**src/rtl/conv_fold_pkg.sv**
```systemverilog
// Shared types, default geometry and helper functions for the folded
// convolution address generator.
package conv_fold_pkg;

  typedef enum logic [1:0] {
    ST_IDLE,
    ST_RUN,
    ST_DRAIN
  } fold_state_e;

  localparam int unsigned DEF_IMG_W    = 7;
  localparam int unsigned DEF_IMG_H    = 7;
  localparam int unsigned DEF_K        = 5;
  localparam int unsigned DEF_STRIDE   = 1;
  localparam int unsigned DEF_NUM_KER  = 2;
  localparam int unsigned DEF_FA_W     = 6;
  localparam int unsigned DEF_WA_W     = 6;
  localparam int unsigned DEF_PIPE_LAT = 2;

  // Output-map width; trailing columns that do not fit a full window are dropped.
  function automatic int unsigned out_w(input int unsigned img_w,
                                        input int unsigned k,
                                        input int unsigned stride);
    return (img_w - k) / stride + 1;
  endfunction

  function automatic int unsigned out_h(input int unsigned img_h,
                                        input int unsigned k,
                                        input int unsigned stride);
    return (img_h - k) / stride + 1;
  endfunction

  // Counter/select width with a floor of one bit.
  function automatic int unsigned cnt_w(input int unsigned n);
    return (n > 1) ? $clog2(n) : 1;
  endfunction

endpackage

```
**src/rtl/fold_win_counter.sv**
```systemverilog
// Nested sweep counter: kc (innermost), kr, oc, or (outermost), with wrap
// flags describing the tap currently held in the counters.
module fold_win_counter
  import conv_fold_pkg::*;
#(
  parameter int unsigned K  = DEF_K,
  parameter int unsigned OW = 3,
  parameter int unsigned OH = 3
) (
  input  logic clk,
  input  logic rst_n,
  input  logic clr_i,
  input  logic en_i,
  output logic kc_wrap_o,
  output logic kr_wrap_o,
  output logic oc_wrap_o,
  output logic tap_first_o,
  output logic last_o
);

  localparam int unsigned KW  = cnt_w(K);
  localparam int unsigned OWW = cnt_w(OW);
  localparam int unsigned OHW = cnt_w(OH);

  logic [KW-1:0]  kc_q, kc_d;
  logic [KW-1:0]  kr_q, kr_d;
  logic [OWW-1:0] oc_q, oc_d;
  logic [OHW-1:0] or_q, or_d;
  logic           or_wrap;

  assign kc_wrap_o   = (kc_q == KW'(K - 1));
  assign kr_wrap_o   = (kr_q == KW'(K - 1));
  assign oc_wrap_o   = (oc_q == OWW'(OW - 1));
  assign or_wrap     = (or_q == OHW'(OH - 1));
  assign tap_first_o = (kc_q == '0) && (kr_q == '0);
  assign last_o      = kc_wrap_o && kr_wrap_o && oc_wrap_o && or_wrap;

  always_comb begin
    kc_d = kc_q;
    kr_d = kr_q;
    oc_d = oc_q;
    or_d = or_q;
    if (clr_i) begin
      kc_d = '0;
      kr_d = '0;
      oc_d = '0;
      or_d = '0;
    end else if (en_i) begin
      if (!kc_wrap_o) begin
        kc_d = kc_q + KW'(1);
      end else begin
        kc_d = '0;
        if (!kr_wrap_o) begin
          kr_d = kr_q + KW'(1);
        end else begin
          kr_d = '0;
          if (!oc_wrap_o) begin
            oc_d = oc_q + OWW'(1);
          end else begin
            oc_d = '0;
            or_d = or_wrap ? '0 : or_q + OHW'(1);
          end
        end
      end
    end
  end

  always_ff @(posedge clk or negedge rst_n) begin
    if (!rst_n) begin
      kc_q <= '0;
      kr_q <= '0;
      oc_q <= '0;
      or_q <= '0;
    end else begin
      kc_q <= kc_d;
      kr_q <= kr_d;
      oc_q <= oc_d;
      or_q <= or_d;
    end
  end

endmodule

```
**src/rtl/conv_fold_addr_gen.sv**
```systemverilog
// Address/control generator sweeping a KxK window over the feature map,
// one fmap/weight address pair per cycle, with aligned MAC strobes.
module conv_fold_addr_gen
  import conv_fold_pkg::*;
#(
  parameter int unsigned IMG_W    = DEF_IMG_W,
  parameter int unsigned IMG_H    = DEF_IMG_H,
  parameter int unsigned K        = DEF_K,
  parameter int unsigned STRIDE   = DEF_STRIDE,
  parameter int unsigned NUM_KER  = DEF_NUM_KER,
  parameter int unsigned FA_W     = DEF_FA_W,
  parameter int unsigned WA_W     = DEF_WA_W,
  parameter int unsigned PIPE_LAT = DEF_PIPE_LAT
) (
  input  logic                        clk,
  input  logic                        rst_n,
  input  logic                        start,
  input  logic [cnt_w(NUM_KER)-1:0]   ker_sel,
  input  logic                        hold,
  output logic                        busy,
  output logic                        done,
  output logic                        cs,
  output logic                        we,
  output logic [FA_W-1:0]             addr_fmaps,
  output logic [WA_W-1:0]             addr_weight,
  output logic                        worken,
  output logic                        acc_clr,
  output logic                        outputen
);

  localparam int unsigned OW   = out_w(IMG_W, K, STRIDE);
  localparam int unsigned OH   = out_h(IMG_H, K, STRIDE);
  localparam int unsigned KS_W = cnt_w(NUM_KER);

  localparam logic [FA_W-1:0] ROW_STEP  = FA_W'(IMG_W);
  localparam logic [FA_W-1:0] COL_STEP  = FA_W'(STRIDE);
  localparam logic [FA_W-1:0] LINE_STEP = FA_W'(STRIDE * IMG_W);
  localparam logic [WA_W-1:0] WROW_STEP = WA_W'(K);

  fold_state_e state_q, state_d;

  logic [FA_W-1:0] line_q, line_d;
  logic [FA_W-1:0] win_q, win_d;
  logic [FA_W-1:0] row_q, row_d;
  logic [FA_W-1:0] addr_f_q, addr_f_d;
  logic [WA_W-1:0] wt_base_q, wt_base_d;
  logic [WA_W-1:0] wrow_q, wrow_d;
  logic [WA_W-1:0] addr_w_q, addr_w_d;
  logic            cs_q, cs_d;
  logic            done_q, done_d;

  logic [PIPE_LAT-1:0] dl_cs_q, dl_cs_d;
  logic [PIPE_LAT-1:0] dl_first_q, dl_first_d;
  logic [PIPE_LAT-1:0] dl_last_q, dl_last_d;

  logic            cnt_clr, cnt_en;
  logic            kc_wrap, kr_wrap, oc_wrap, tap_first, last_tap;
  logic [WA_W-1:0] ker_base;
  logic [FA_W-1:0] win_nxt, line_nxt;

  fold_win_counter #(
    .K  (K),
    .OW (OW),
    .OH (OH)
  ) u_win_cnt (
    .clk         (clk),
    .rst_n       (rst_n),
    .clr_i       (cnt_clr),
    .en_i        (cnt_en),
    .kc_wrap_o   (kc_wrap),
    .kr_wrap_o   (kr_wrap),
    .oc_wrap_o   (oc_wrap),
    .tap_first_o (tap_first),
    .last_o      (last_tap)
  );

  // Kernel base selected from a constant table rather than ker_sel*K*K.
  always_comb begin
    ker_base = '0;
    for (int unsigned i = 0; i < NUM_KER; i++) begin
      if (ker_sel == KS_W'(i)) ker_base = WA_W'(i * K * K);
    end
  end

  assign win_nxt  = win_q + COL_STEP;
  assign line_nxt = line_q + LINE_STEP;

  // Delay line is fed from the registered cs so strobes track hold bubbles.
  always_comb begin
    dl_cs_d       = dl_cs_q;
    dl_first_d    = dl_first_q;
    dl_last_d     = dl_last_q;
    dl_cs_d[0]    = cs_q;
    dl_first_d[0] = cs_q && tap_first;
    dl_last_d[0]  = cs_q && kc_wrap && kr_wrap;
    for (int unsigned i = 1; i < PIPE_LAT; i++) begin
      dl_cs_d[i]    = dl_cs_q[i-1];
      dl_first_d[i] = dl_first_q[i-1];
      dl_last_d[i]  = dl_last_q[i-1];
    end
  end

  always_comb begin
    state_d   = state_q;
    line_d    = line_q;
    win_d     = win_q;
    row_d     = row_q;
    addr_f_d  = addr_f_q;
    wt_base_d = wt_base_q;
    wrow_d    = wrow_q;
    addr_w_d  = addr_w_q;
    cs_d      = 1'b0;
    done_d    = 1'b0;
    cnt_clr   = 1'b0;
    cnt_en    = 1'b0;
    unique case (state_q)
      ST_IDLE: begin
        // done_q blocks a restart in the very cycle done is reported.
        if (start && !done_q) begin
          state_d   = ST_RUN;
          cnt_clr   = 1'b1;
          line_d    = '0;
          win_d     = '0;
          row_d     = '0;
          addr_f_d  = '0;
          wt_base_d = ker_base;
          wrow_d    = ker_base;
          addr_w_d  = ker_base;
          cs_d      = 1'b1;
        end
      end
      ST_RUN: begin
        if (!hold) begin
          if (last_tap) begin
            state_d = ST_DRAIN;
          end else begin
            cnt_en = 1'b1;
            cs_d   = 1'b1;
            if (!kc_wrap) begin
              addr_f_d = addr_f_q + FA_W'(1);
              addr_w_d = addr_w_q + WA_W'(1);
            end else if (!kr_wrap) begin
              row_d    = row_q + ROW_STEP;
              addr_f_d = row_q + ROW_STEP;
              wrow_d   = wrow_q + WROW_STEP;
              addr_w_d = wrow_q + WROW_STEP;
            end else begin
              wrow_d   = wt_base_q;
              addr_w_d = wt_base_q;
              if (!oc_wrap) begin
                win_d    = win_nxt;
                row_d    = win_nxt;
                addr_f_d = win_nxt;
              end else begin
                line_d   = line_nxt;
                win_d    = line_nxt;
                row_d    = line_nxt;
                addr_f_d = line_nxt;
              end
            end
          end
        end
      end
      ST_DRAIN: begin
        if (dl_cs_d == '0) begin
          state_d = ST_IDLE;
          done_d  = 1'b1;
        end
      end
      default: state_d = ST_IDLE;
    endcase
  end

  always_ff @(posedge clk or negedge rst_n) begin
    if (!rst_n) begin
      state_q    <= ST_IDLE;
      line_q     <= '0;
      win_q      <= '0;
      row_q      <= '0;
      addr_f_q   <= '0;
      wt_base_q  <= '0;
      wrow_q     <= '0;
      addr_w_q   <= '0;
      cs_q       <= 1'b0;
      done_q     <= 1'b0;
      dl_cs_q    <= '0;
      dl_first_q <= '0;
      dl_last_q  <= '0;
    end else begin
      state_q    <= state_d;
      line_q     <= line_d;
      win_q      <= win_d;
      row_q      <= row_d;
      addr_f_q   <= addr_f_d;
      wt_base_q  <= wt_base_d;
      wrow_q     <= wrow_d;
      addr_w_q   <= addr_w_d;
      cs_q       <= cs_d;
      done_q     <= done_d;
      dl_cs_q    <= dl_cs_d;
      dl_first_q <= dl_first_d;
      dl_last_q  <= dl_last_d;
    end
  end

  assign busy        = (state_q != ST_IDLE);
  assign done        = done_q;
  assign cs          = cs_q;
  assign we          = 1'b0;
  assign addr_fmaps  = addr_f_q;
  assign addr_weight = addr_w_q;
  assign worken      = dl_cs_q[PIPE_LAT-1];
  assign acc_clr     = dl_first_q[PIPE_LAT-1];
  assign outputen    = dl_last_q[PIPE_LAT-1];

endmodule

```
**config.mk**
```make
export PLATFORM = ihp-sg13g2
export DESIGN_NAME = conv_fold_addr_gen
export DESIGN_NICKNAME = d
export VERILOG_FILES = /design/src/rtl/conv_fold_pkg.sv /design/src/rtl/fold_win_counter.sv /design/src/rtl/conv_fold_addr_gen.sv
export SDC_FILE = /design/constraint.sdc
export NUM_CORES = 1
export LEC_CHECK = 0
export ABC_AREA = 1
export BUFFER_PORTS_ARGS = -buffer_cell sg13g2_buf_2
export CAP_MARGIN = 10
export CORE_MARGIN = 30
export CORE_UTILIZATION = 59
export DETAILED_ROUTE_END_ITERATION = 6
export PLACE_DENSITY_LB_ADDON = 0.3
export SYNTH_ARGS = -nofsm -noshare
export SYNTH_HDL_FRONTEND = slang
export SYNTH_SLANG_ARGS = --single-unit
```
**constraint.sdc**
```tcl
create_clock -name clk -period 1.51 [get_ports clk]
set_input_delay 0.302 -clock clk [delete_from_list [all_inputs] [get_ports clk]]
set_output_delay 0.302 -clock clk [all_outputs]
set_load 0.005 [all_outputs]
```
==> metrics <==
outcome=finished with violations; failing checks=max-fanout violations; CTS max path bufs=2; Syn Nets=381; Worst Setup EP=row_q[4]$_DFFE_PN0P_; 1st-iter DRT viols=171; critical path startpoint category=flop; Final setup viols=0; drt wl/cell=23.1 um; via count=2678; Tap Count=0; Die Y=156 um; DRT Pass-1 Iters=4; Yosys cell types=28; initial antenna violation count=0; Synth area leaders=dfrbpq_1 (51%), nand2_1 (9.5%), o21ai_1 (9.3%), inv_1 (4.6%), nand3_1 (4.5%); Post-CTS Setup Bufs=0; Syn-to-layout area delta=13.6%; top cells by count, synth=nand2_1 (72), dfrbpq_1 (57), o21ai_1 (56); DR vias/cell=6.11; Sink Count=57; area leader, netlist=dfrbpq_1; Crit Path Max Fanout=8; worst skew pair latency=0.33 ns; Slew headroom=91.0%; I/O pin total=24; crit path launch=u_win_cnt.oc_q[0]$_DFFE_PN0P_; Starting Density=60.5%; Die W=156 um; ANT cells=0; global-route wire length before repair=16200 um; # port buffers=22; fmax=742 MHz; Inserted Clock Buffers=17; Clk Tree Root Cell=buf_4; Hold Path Origin=dl_last_q[0]$_DFF_PN0_; post-DP HPWL=7820 um; worst min-delay path class=flop to flop; Max-cap violations=0; most numerous cell in the Yosys netlist=nand2_1; Yosys warnings=1; Hold Buf Count CTS=0; DRC=0; setup TNS=0 ns; #FFs+latches synth=57; share of layout cells above drive strength 1=14.2%; final antenna-violating net count=0; sequential area share after synthesis=50.8%; die area=24500 um2; routability cong.=0.496; Final Power=6.28 mW; Setup crit end kind=flop; Period minus WS final=1.35 ns; vias in the first global route=2672; r2r endpoint=row_q[4]$_DFFE_PN0P_; core area=9070 um2; Peak VDD IR=9000 uV; r2r startpoint=u_win_cnt.oc_q[0]$_DFFE_PN0P_; Mapped Cells=376; P_leak=209 nW; Setup Skew=0.00342 ns; GRT Overall Usage=5.87%; Max Slew Vio Count=0; Final Hold Viols=0; power density over the cells=1010 nW/um2; Routed WL=10100 um; Synth Area per Inst=14.6 um2; GRT overflow=0; # rows=25; largest net degree at the start of global routing=17; CTS tree=done; Slew @ Worst Pin=0.225 ns; Critical Path RT=1.71 ns; Data arrival, critical path=1.54 ns; WS Path Type=flop to flop; reg2reg path depth=10; H-tree depth=4; period utilization=89.3%; Nets=438; CTS resizes=0; clk slew on worst S/H paths=0.03 ns; max-fanout violation count=1; post-synth top area share=50.8%; RSZ-0062 raised after global routing=false; predominant post-synthesis flop cell=dfrbpq_1; Cell Area, Synth=5490 um2; FF-to-FF setup slack=0.16 ns
==> through the flow <==
step | setup slack (ns) | hold slack [ns] | utilization [%] | instances | instance area [um2]
floorplan | 0.371 | 0.184 | - | 376 | 5490
global placement | 0.241 | 0.184 | 64.0 | 414 | 5810
detailed placement | 0.185 | 0.187 | 64.0 | 414 | 5810
CTS | 0.156 | 0.195 | 68.8 | 438 | 6240
global route | 0.0413 | 0.189 | 68.8 | 438 | 6240
finish | 0.162 | 0.193 | 68.8 | 438 | 6240
==> cell families after synthesis <==
family,share of synthesized area [%]
multiplexers,0.330
flip-flops,50.8
AO/OA/AOI/OAI,15.0
XOR/XNOR,2.64
buffers and inverters,6.31
AND/OR/NAND/NOR,24.8
other,0.132
==> layout by cell type, fill, tap and decap left out, drive strengths merged, types with 8 or more instances in the layout <==
master   n
xnor2    8
buf     61
inv     58
nand3   27
dfrbpq  57
nand2b   9
a21oi   26
nor2    25
o21ai   56
nand2   80
==> worst min path at each step <==
stage                                            end  slack [ns]  cells past startpoint
after CTS                 addr_weight[3]$_DFFE_PN0P_        0.20                      1
after global routing      addr_weight[3]$_DFFE_PN0P_        0.19                      1
after global placement       dl_first_q[1]$_DFF_PN0_        0.18                      0
after floorplan              dl_first_q[1]$_DFF_PN0_        0.18                      0
after detailed placement      dl_last_q[1]$_DFF_PN0_        0.19                      0
final                         dl_last_q[1]$_DFF_PN0_        0.19                      0
==> routing by layer <==
| metal | up-vias | part of all wire, % | global-route usage (%) | routed length [um] |
|---|---|---|---|---|
| Metal2 | 1188 | 53 | 15.0 | 5310 |
| Metal5 | - | 0 | 0 | 0 |
| Metal3 | 96 | 41 | 8.64 | 4180 |
| Metal4 | 0 | 6.1 | 0.674 | 619 |
| Metal1 | 1394 | - | - | - |
==> where the power goes <==
| group | internal [mW] | total [mW] | switching [mW] |
|---|---|---|---|
| combinational | 0.713 | 1.88 | 1.17 |
| clock | 0.810 | 1.25 | 0.445 |
| sequential | 2.85 | 3.15 | 0.297 |
==> sequential cells by signal, indices dropped and copies added (netlist names), 3 cells and up <==
signal / cells
row_q: 6
wrow_q: 6
addr_weight: 6
win_q: 6
addr_fmaps: 6
line_q: 6
u_win_cnt.kc_q: 3
u_win_cnt.kr_q: 3
==> final cells by class <==
cell class / instances / area (um2)
timing repair buffer: 44 / 376
sequential: 57 / 2790
clock inverter: 7 / 38.1
inverter: 51 / 287
clock buffer: 17 / 392
tie: 1 / 7.26
fill: 460 / 2830
multi-input combinational: 261 / 2350
==> critical path: stages, from the launching register on <==
cell and delay (ns):
dfrbpq_1 0.18, inv_1 0.07, nand2_2 0.12, nor3_2 0.14, a21oi_2 0.10, nand2_2 0.10
nand2_2 0.11, nand2_2 0.09, buf_1 0.18, nand2_1 0.08, o21ai_1 0.05
(Power assumes the default switching activity.)
